===== src/rtl/seg7_pkg.sv =====
// Shared definitions for the 6-digit multiplexed 7-segment display driver.
//   NUM_DIGITS : number of digits on the display
//   SEG_CODE   : hex nibble -> active-low segment code {dp,g,f,e,d,c,b,a}, dp off
//   SEG_OFF    : all segments dark (active-low)
//   SEL_OFF    : no digit selected (active-low)
//   digit_nibble() : pick the nibble shown on digit k (digit 0 = leftmost)
package seg7_pkg;

  localparam int NUM_DIGITS = 6;

  localparam logic [7:0] SEG_CODE [0:15] = '{
    8'hC0, 8'hF9, 8'hA4, 8'hB0, 8'h99, 8'h92, 8'h82, 8'hF8,
    8'h80, 8'h90, 8'h88, 8'h83, 8'hC6, 8'hA1, 8'h86, 8'h8E
  };

  localparam logic [7:0] SEG_OFF = 8'hFF;
  localparam logic [5:0] SEL_OFF = 6'h3F;

  // Digit 0 is the most significant nibble of the packed value.
  function automatic logic [3:0] digit_nibble(input logic [23:0] v, input logic [2:0] k);
    case (k)
      3'd0:    return v[23:20];
      3'd1:    return v[19:16];
      3'd2:    return v[15:12];
      3'd3:    return v[11:8];
      3'd4:    return v[7:4];
      3'd5:    return v[3:0];
      default: return 4'h0;
    endcase
  endfunction

endpackage


===== src/rtl/seg7_hex_decode.sv =====
// Combinational hex-to-segment decoder (active-low outputs).
//   nibble : hex digit to display
//   blank  : 1 = segments a..g dark (leading-zero suppression)
//   dp     : 1 = decimal point lit; independent of blank
//   seg    : {dp,g,f,e,d,c,b,a}, active-low
module seg7_hex_decode
  import seg7_pkg::*;
(
  input  logic [3:0] nibble,
  input  logic       blank,
  input  logic       dp,
  output logic [7:0] seg
);

  always_comb begin
    seg = {~dp, (blank ? 7'h7F : SEG_CODE[nibble][6:0])};
  end

endmodule


===== src/rtl/seg7_scan_driver.sv =====
// Time-multiplexed driver for a 6-digit common-anode 7-segment display.
// Shows a 24-bit value as six hex digits with frame-synchronous update,
// optional leading-zero blanking, per-digit decimal points and a short
// all-dark gap at the start of every digit slot to suppress ghosting.
//   clk       : system clock
//   rst_n     : asynchronous active-low reset
//   idata     : value to display, [23:20] = leftmost digit
//   ivalid    : one-cycle strobe capturing idata/idp
//   idp       : decimal-point enables, bit k = digit k (0 = leftmost)
//   iblank_lz : leading-zero blanking enable, sampled at frame start
//   SEL       : digit select, active-low
//   DIG       : segments {dp,g,f,e,d,c,b,a}, active-low
//   oframe    : one-cycle pulse with the first output cycle of a frame
module seg7_scan_driver
  import seg7_pkg::*;
#(
  parameter int SCAN_DIV  = 50000,
  parameter int BLANK_CYC = 500
) (
  input  logic        clk,
  input  logic        rst_n,
  input  logic [23:0] idata,
  input  logic        ivalid,
  input  logic [5:0]  idp,
  input  logic        iblank_lz,
  output logic [5:0]  SEL,
  output logic [7:0]  DIG,
  output logic        oframe
);

  localparam int            CW       = $clog2(SCAN_DIV);
  localparam logic [CW-1:0] CNT_LAST = CW'(SCAN_DIV - 1);

  logic [CW-1:0]           cnt_p0;
  logic [2:0]              idx_p0;
  logic [23:0]             pend_val;
  logic [NUM_DIGITS-1:0]   pend_dp;
  logic                    pend_flag;
  logic [23:0]             shown_val;
  logic [NUM_DIGITS-1:0]   shown_dp;
  logic                    shown_blz;

  logic [23:0]             shown_val_nxt;
  logic [NUM_DIGITS-1:0]   shown_dp_nxt;
  logic                    shown_blz_nxt;
  logic [NUM_DIGITS-1:0]   lz_mask;
  logic                    frame_start;
  logic                    slot_end;
  logic                    in_gap;
  logic [3:0]              cur_nib;
  logic [7:0]              dec_seg;

  logic [5:0]              sel_p1;
  logic [7:0]              dig_p1;
  logic                    frame_p1;

  assign frame_start = (cnt_p0 == '0) && (idx_p0 == 3'd0);
  assign slot_end    = (cnt_p0 == CNT_LAST);
  assign in_gap      = (int'(cnt_p0) < BLANK_CYC);

  // Stage p0: slot counter and digit index
  always_ff @(posedge clk or negedge rst_n) begin
    if (!rst_n) begin
      cnt_p0 <= '0;
      idx_p0 <= 3'd0;
    end else if (slot_end) begin
      cnt_p0 <= '0;
      idx_p0 <= (idx_p0 == 3'd5) ? 3'd0 : idx_p0 + 3'd1;
    end else begin
      cnt_p0 <= cnt_p0 + 1'b1;
    end
  end

  // The value decoded this cycle is the one that will be held after this
  // edge, so a commit is visible from the very first slot of the frame even
  // with the blanking gap disabled. An ivalid on the commit cycle bypasses
  // the pending register.
  always_comb begin
    shown_val_nxt = shown_val;
    shown_dp_nxt  = shown_dp;
    shown_blz_nxt = shown_blz;
    if (frame_start) begin
      shown_blz_nxt = iblank_lz;
      if (ivalid) begin
        shown_val_nxt = idata;
        shown_dp_nxt  = idp;
      end else if (pend_flag) begin
        shown_val_nxt = pend_val;
        shown_dp_nxt  = pend_dp;
      end
    end
  end

  always_ff @(posedge clk or negedge rst_n) begin
    if (!rst_n) begin
      pend_val  <= '0;
      pend_dp   <= '0;
      pend_flag <= 1'b0;
      shown_val <= '0;
      shown_dp  <= '0;
      shown_blz <= 1'b0;
    end else begin
      if (ivalid) begin
        pend_val <= idata;
        pend_dp  <= idp;
      end
      if (frame_start)
        pend_flag <= 1'b0;
      else if (ivalid)
        pend_flag <= 1'b1;
      shown_val <= shown_val_nxt;
      shown_dp  <= shown_dp_nxt;
      shown_blz <= shown_blz_nxt;
    end
  end

  // A digit is a leading zero while it and every digit left of it are zero;
  // the rightmost digit always shows so a zero value still reads "0".
  always_comb begin
    logic zero_run;
    zero_run = 1'b1;
    lz_mask  = '0;
    for (int k = 0; k < NUM_DIGITS - 1; k++) begin
      zero_run   = zero_run && (shown_val_nxt[4*(5-k) +: 4] == 4'h0);
      lz_mask[k] = shown_blz_nxt && zero_run;
    end
  end

  assign cur_nib = digit_nibble(shown_val_nxt, idx_p0);

  seg7_hex_decode u_dec (
    .nibble (cur_nib),
    .blank  (lz_mask[idx_p0]),
    .dp     (shown_dp_nxt[idx_p0]),
    .seg    (dec_seg)
  );

  // Stage p1: registered display outputs
  always_ff @(posedge clk or negedge rst_n) begin
    if (!rst_n) begin
      sel_p1   <= SEL_OFF;
      dig_p1   <= SEG_OFF;
      frame_p1 <= 1'b0;
    end else begin
      sel_p1   <= in_gap ? SEL_OFF : ~(6'd1 << idx_p0);
      dig_p1   <= in_gap ? SEG_OFF : dec_seg;
      frame_p1 <= frame_start;
    end
  end

  assign SEL    = sel_p1;
  assign DIG    = dig_p1;
  assign oframe = frame_p1;

endmodule


===== config.mk =====
export PLATFORM = ihp-sg13g2
export DESIGN_NAME = seg7_scan_driver
export DESIGN_NICKNAME = d
export VERILOG_FILES = /design/src/rtl/seg7_pkg.sv /design/src/rtl/seg7_hex_decode.sv /design/src/rtl/seg7_scan_driver.sv
export SDC_FILE = /design/constraint.sdc
export NUM_CORES = 1
export LEC_CHECK = 0
export ABC_AREA = 1
export BUFFER_PORTS_ARGS = -buffer_cell sg13g2_buf_2
export CORE_MARGIN = 22
export CORE_UTILIZATION = 60
export DETAILED_ROUTE_END_ITERATION = 8
export HOLD_SLACK_MARGIN = 0.15
export PLACE_DENSITY_LB_ADDON = 0.3
export SYNTH_ARGS = -nofsm -noshare
export SYNTH_HDL_FRONTEND = slang
export SYNTH_SLANG_ARGS = --single-unit
export TNS_END_PERCENT = 10

===== constraint.sdc =====
create_clock -name clk -period 3.4 [get_ports clk]
set_clock_uncertainty 0.2 [all_clocks]
set_input_delay 0.17 -clock clk [delete_from_list [all_inputs] [get_ports clk]]
set_output_delay 0.17 -clock clk [all_outputs]
set_load 0.01 [all_outputs]

* Word level (Yosys, flattened, before mapping)
Memory sizes are Yosys's and may differ from the RTL's. Index checks and enable logic that the tools add are counted.
Cells by class: shift-type cells 1, add/sub/neg operators 2, reduce and logical (&&, ||, !) cells 18, eq/ne operators 6, bitwise operators 3, $lt $le $gt $ge 3, multiplexer cells 21
Operator list (count):
- $mux 24 | 3
- $mux 6 | 4
- $pmux 4 s6 | 1
- $mux 7 | 3
- $logic_not 4->1 | 5
- $add 16x1->16 const B | 1
- $eq 16x16->1 const B | 1
- $logic_not 16->1 | 1
- $lt 16x9->1 const B | 1
- $mux 16 | 1
- $logic_and 1x1->1 | 10
- $mux 8 | 1
- $bmux 1 s3 | 2
- $eq 3x2->1 const B | 2
- $eq 3x3->1 const B | 2
- $not 6->6 | 1
- $shl 1x3->6 const A | 1
- $ge 5x5->1 const B | 1
- $mux 1 | 5
- $not 4->5 | 1
- $lt 3x4->1 const B | 1
- $add 3x1->3 const B | 1
- $eq 3x1->1 const B | 1
- $logic_not 3->1 | 1
- other kinds (3) | 3
Word-level totals: memories kept 1, input port bits 34, bits in read-only memories 128, word-level logic and storage cells 66, bits in registers 96
Memory list:
- (no name shown) | words 16, bits a word 8, read ports 1, clocked after Yosys merged registers in 0, wr ports 0, RTL line seg7_hex_decode.sv:16 | seg = {~dp, (blank ? 7'h7F : SEG_CODE[nibble][6:0])};

* Longest topological paths before layout
word-level depth 13, mapped depth 19, gate-level depth less buffers 17

* Modules after synthesis
Synthesis repeated with hierarchy kept, for this count alone.
Second synthesis, totals: cell total of the unflattened synthesis 536, area total of the unflattened synthesis 8327.5 sq um
By module, submodules not included:
- seg7_scan_driver | area an instance 7982.8 sq um, seq. area each 4702.9 sq um, instances 1, cells an instance 496
- seg7_hex_decode | area an instance 344.7 sq um, seq. area each 0.0 sq um, instances 1, cells an instance 40

* Worst setup path after synthesis
No wires, ideal clock.
path kind register to register, start point register idx_p0[1], end point register dig_p1[3] (netlist: DIG[3]), stages on the path, launching flop included 19, library setup time 0.118 ns, data required time 3.082 ns, setup slack 1.695 ns, arrival 1.387 ns, cell sequence dfrbpq_1 > nor2_2 > nand2_2 > nor2_2 > nand3_1 > nor2b_2 > buf_8 > buf_16 > nand2_2 > nand3_1 > nand2_2 > nor2_2 > nand2_2 > nor2_2 > nand2_2 > nand2_2 > nand2_2 > nand2_1 > nor2b_1
Between the ends: longest elaborated chain between the ends 13, elaborated cells between the ends (all ways) 32, those cells by class 5 x eq/ne; 9 x mux; 1 x bitwise; 16 x reduce/logical; 1 x memory
Ends and longest elaborated chain:
- from (decl) | RTL line seg7_scan_driver.sv:35 | logic [2:0] idx_p0;
- from (signal assigned) | RTL line seg7_scan_driver.sv:68 | idx_p0 <= (idx_p0 == 3'd5) ? 3'd0 : idx_p0 + 3'd1;
- parallel branches: the longest is 11 deep, another holds $mem_v2 16x8
- $mux 7 (*) | RTL line seg7_hex_decode.sv:16
- $mux 8 (*) | RTL line seg7_scan_driver.sv:146 | dig_p1 <= in_gap ? SEG_OFF : dec_seg;
- to (signal assigned) | RTL line seg7_scan_driver.sv:146
- to (decl) | RTL line seg7_scan_driver.sv:54 | logic [7:0] dig_p1;
Every way passes the cells marked *. The select of a mux whose other input is x is not followed. A chain may end at the register's enable or synchronous reset.

* Worst setup path after layout
start point input port ivalid, end point register dig_p1[0] (netlist: DIG[0])
Between the ends: longest elaborated chain between the ends 12, elaborated cells between the ends (all ways) 25, those cells by class 9 x mux; 1 x bitwise; 14 x reduce/logical; 1 x memory
Ends and longest elaborated chain:
- from (decl) | RTL line seg7_scan_driver.sv:23 | input logic ivalid,
- $mux 24 (*) | RTL line seg7_scan_driver.sv:84 | if (ivalid) begin
- $mux 24 (*) | RTL line seg7_scan_driver.sv:82 | if (frame_start) begin
- via shown_val_nxt[17] | RTL line seg7_scan_driver.sv:43 | logic [23:0] shown_val_nxt;
- parallel branches: the longest is 8 deep, another holds $mem_v2 16x8
- $mux 7 (*) | RTL line seg7_hex_decode.sv:16
- $mux 8 (*) | RTL line seg7_scan_driver.sv:146
Mark *: on every way through the listed nets, which the timed path passes. The select of a mux whose other input is x is not followed.

==> metrics.txt <==
P&R area growth vs syn 26.6%; maximum fanout along the worst path 8; Mapped Cells approximately 570; Worst Tran Pin Value 0.579 ns; worst stage delay on the critical path 0.40 ns; routed wire length 16900 um; post-detail-place hpwl 11700 um; final net count ~770; Mapped Nets 600; Reg2Reg Depth 16; clock power share between 20% and 30%; # Post-CTS Setup Buffers 0; core outline area 14000 um^2; antenna violations before repair 0; worst skew pair latency ~0.34 ns; Clock Sinks between 90 and 100; Die Wd roughly 160 um; # diodes 0; final antenna-violating net count 0; delay-heaviest family, CP buffers and inverters; Worst VDD drop roughly 3.5 mV; Hold Crit Class reg -> reg; hold endpoint pend_val[20]; share of total power in combinational logic 8.8%; Buf/Inv on CP 7; routed len/inst between 20 and 25 um; Net Sw Power about 0.00037 W; vias in the first global route roughly 4100; clock period minus worst slack 2.62 ns; reg-to-reg endpoint DIG[0]; top-count cell post-synth nand2_1; Syn. warnings 1; Startpoint Class primary input; crit-path most repeated cell nand2_1; top cells by count, synth nand2_1 (138), dfrbpq_1 (96), inv_1 (96), nor2_1 (39), a21oi_1 (32); RSZ-0062 raised after global routing no; RePlAce Congestion 0.507; max-slew violations 0; WS Path Type in -> reg; PortBufs 48; Total GRT Usage approximately 9.0%; largest net degree at the start of global routing 17; GR Overflow Total 0; post-synth top area cell dfrbpq_1; max-cap violations 0; vias roughly 4100; number of tapcells 0; top cell type's share of synthesized area 54.5%; FMAX between 300 and 400 MHz; sequential power share around two thirds; drt initial violations 311; #FFs+latches synth between 90 and 100; Switching Share 15.3%; Die Y approximately 160 um; first-pass GRT wire length between 20000 and 30000 um; Tcrit/Tclk final between 70% and 80%; Initial Utilization between 60% and 70%; Rows 31; status finished with violations; final setup vio count 0; Initial DRT Pass Iterations 4; Slew HR 76.9%; P_leak about 280 nW; r2r setup slk 0.92 ns; hold path depth 2; GR Util Metal2 between 20% and 30%; clk buf depth 2; CP Capture Type flop; Post-Route Setup TNS 0 ns; Hold Path Origin pend_val[20]; Pwr Total 0.00241 W; boundary pin count 49; cell types occupying the most area after synthesis dfrbpq_1 (55%), nand2_1 (12%), inv_1 (6.1%); Worst Path Required approximately 3.4 ns; synthesized cell area between 8000 and 9000 um^2; CTS Buf Count 17; GR Layer Usage Metal4 less than 1%; CTS root buf buf_4; Internal about 0.002 W; Metal3 GRT Util between 10% and 20%; worst-path cell chain dlygate4sd3_1 > buf_2 > buf_1 > nand2_1 > dlygate4sd3_1 > inv_1 > a21oi_1 > dlygate4sd3_1 > inv_1 > nand2_1 > nand2_1 > nand2_1 > nand2_1 > nor3_2 > nand2_2 > a21oi_2 > nand2_1 > nor2b_1; Vias/cell between 5 and 6; Most Crowded Layer GR Metal2; H-Tree Depth 4; Synth Flop Type dfrbpq_1; area of the die around 27000 um^2; Worst EP arrival between 2 and 3 ns; Remaining DRCs 0; share of layout cells above drive strength 1 between 10% and 20%; CP max stage cell dlygate4sd3_1; Final Hold Viols 0; clk slew on worst S/H paths about 0.030 ns; sequential area share after synthesis between 50% and 60%; Netlist cell types 30; max-fanout violation count 1; failing checks fanout limit; CTS tree built; Pwr Density approximately 220 nW/um^2; post-cts gate resize count 0; worst r2r src idx_p0[1]; Synth Area per Inst around 15 um^2
[state kept, by name, indices dropped and copies added (netlist names)]
register and cells:
shown_val 24, pend_val 24, shown_dp 6, oframe 1, DIG 8, SEL 6, shown_blz 1, cnt_p0 16
idx_p0 3, pend_flag 1, pend_dp 6
[area by class of cell]
cell class | count | area (um^2)
flip-flops and latches | 96 | 4700
inverters | 103 | 584
clock buffers | 17 | 392
repair buffers | 170 | 2150
fillers | 559 | 3080
multi-input cells | 352 | 3100
[metrics by stage]
step	instances	utilization [%]	setup WS, ns	instance area, um^2	hold WS, ns
after floorplan	566	-	1.70	8620	0.0368
after global placement	630	64.6	0.906	9040	0.0467
after detailed placement	630	64.6	0.890	9040	0.0557
after CTS	738	78.0	0.873	10900	0.151
after global routing	738	78.0	0.632	10900	0.165
final	738	78.0	0.782	10900	0.145
[per-layer routing]
layer	vias to the layer above	routed length (um)
Metal1	2143	-
Metal2	1803	9710
Metal3	137	6320
Metal4	5	864
Metal5	-	36
[power groups by stage]
stage | combinational (W) | clock, W | sequential (W)
detailed placement | 0.000140 | 0 | 0.00160
floorplan | 0.0000861 | 0 | 0.00160
global placement | 0.000135 | 0 | 0.00160
CTS | 0.000208 | 0.000627 | 0.00159
finish | 0.000212 | 0.000614 | 0.00159
global route | 0.000234 | 0.000664 | 0.00159
[cell usage in the layout, fill, tap and decap left out, drive strengths merged]
| cell | synthesis | final |
|---|---|---|
| a21oi | 33 | 33 |
| a221oi | 1 | 1 |
| and2 | 4 | 4 |
| buf | 15 | 96 |
| dfrbpq | 96 | 96 |
| dlygate4sd3 | 0 | 91 |
| inv | 103 | 103 |
| mux2 | 6 | 6 |
| nand2 | 160 | 160 |
| nand2b | 17 | 17 |
| nand3 | 29 | 29 |
| nand4 | 3 | 3 |
| nor2 | 48 | 48 |
| nor2b | 15 | 15 |
| nor3 | 10 | 10 |
| nor4 | 1 | 1 |
| o21ai | 16 | 16 |
| xnor2 | 6 | 6 |
| xor2 | 3 | 3 |
[worst min-delay path: cells and delay by family, from the launching register on]
family,cells,cell delay [ns]
flops,1,0.17
buf+inv,1,0.03
compound gates,1,0.09
[worst max-delay path by stage]
| stage | from | end | slack (ns) | depth (start not counted) |
|---|---|---|---|---|
| after detailed placement | ivalid | DIG[1] | 0.89 | 17 |
| after CTS | ivalid | DIG[3] | 0.87 | 21 |
| final | ivalid | DIG[0] | 0.78 | 18 |
| after global routing | ivalid | DIG[0] | 0.63 | 17 |
| after global placement | ivalid | DIG[1] | 0.91 | 17 |
| after floorplan | idx_p0[1] | DIG[3] | 1.70 | 18 |
[logic make-up after synthesis]
kind of cell / share of synthesized area [%]
AND/OR/NAND/NOR: 27.7
buffers and inverters: 9.57
flip-flops: 54.5
AO/OA/AOI/OAI: 5.39
XOR/XNOR: 1.51
multiplexers: 1.26
[what timing repair did]
action | CTS | global route
hold buffers | 91 | 0
setup endpoints to repair | 0 | 0
endpoints found under the hold margin | 90 | 0
Note: power is estimated with default switching activity, not from simulation.
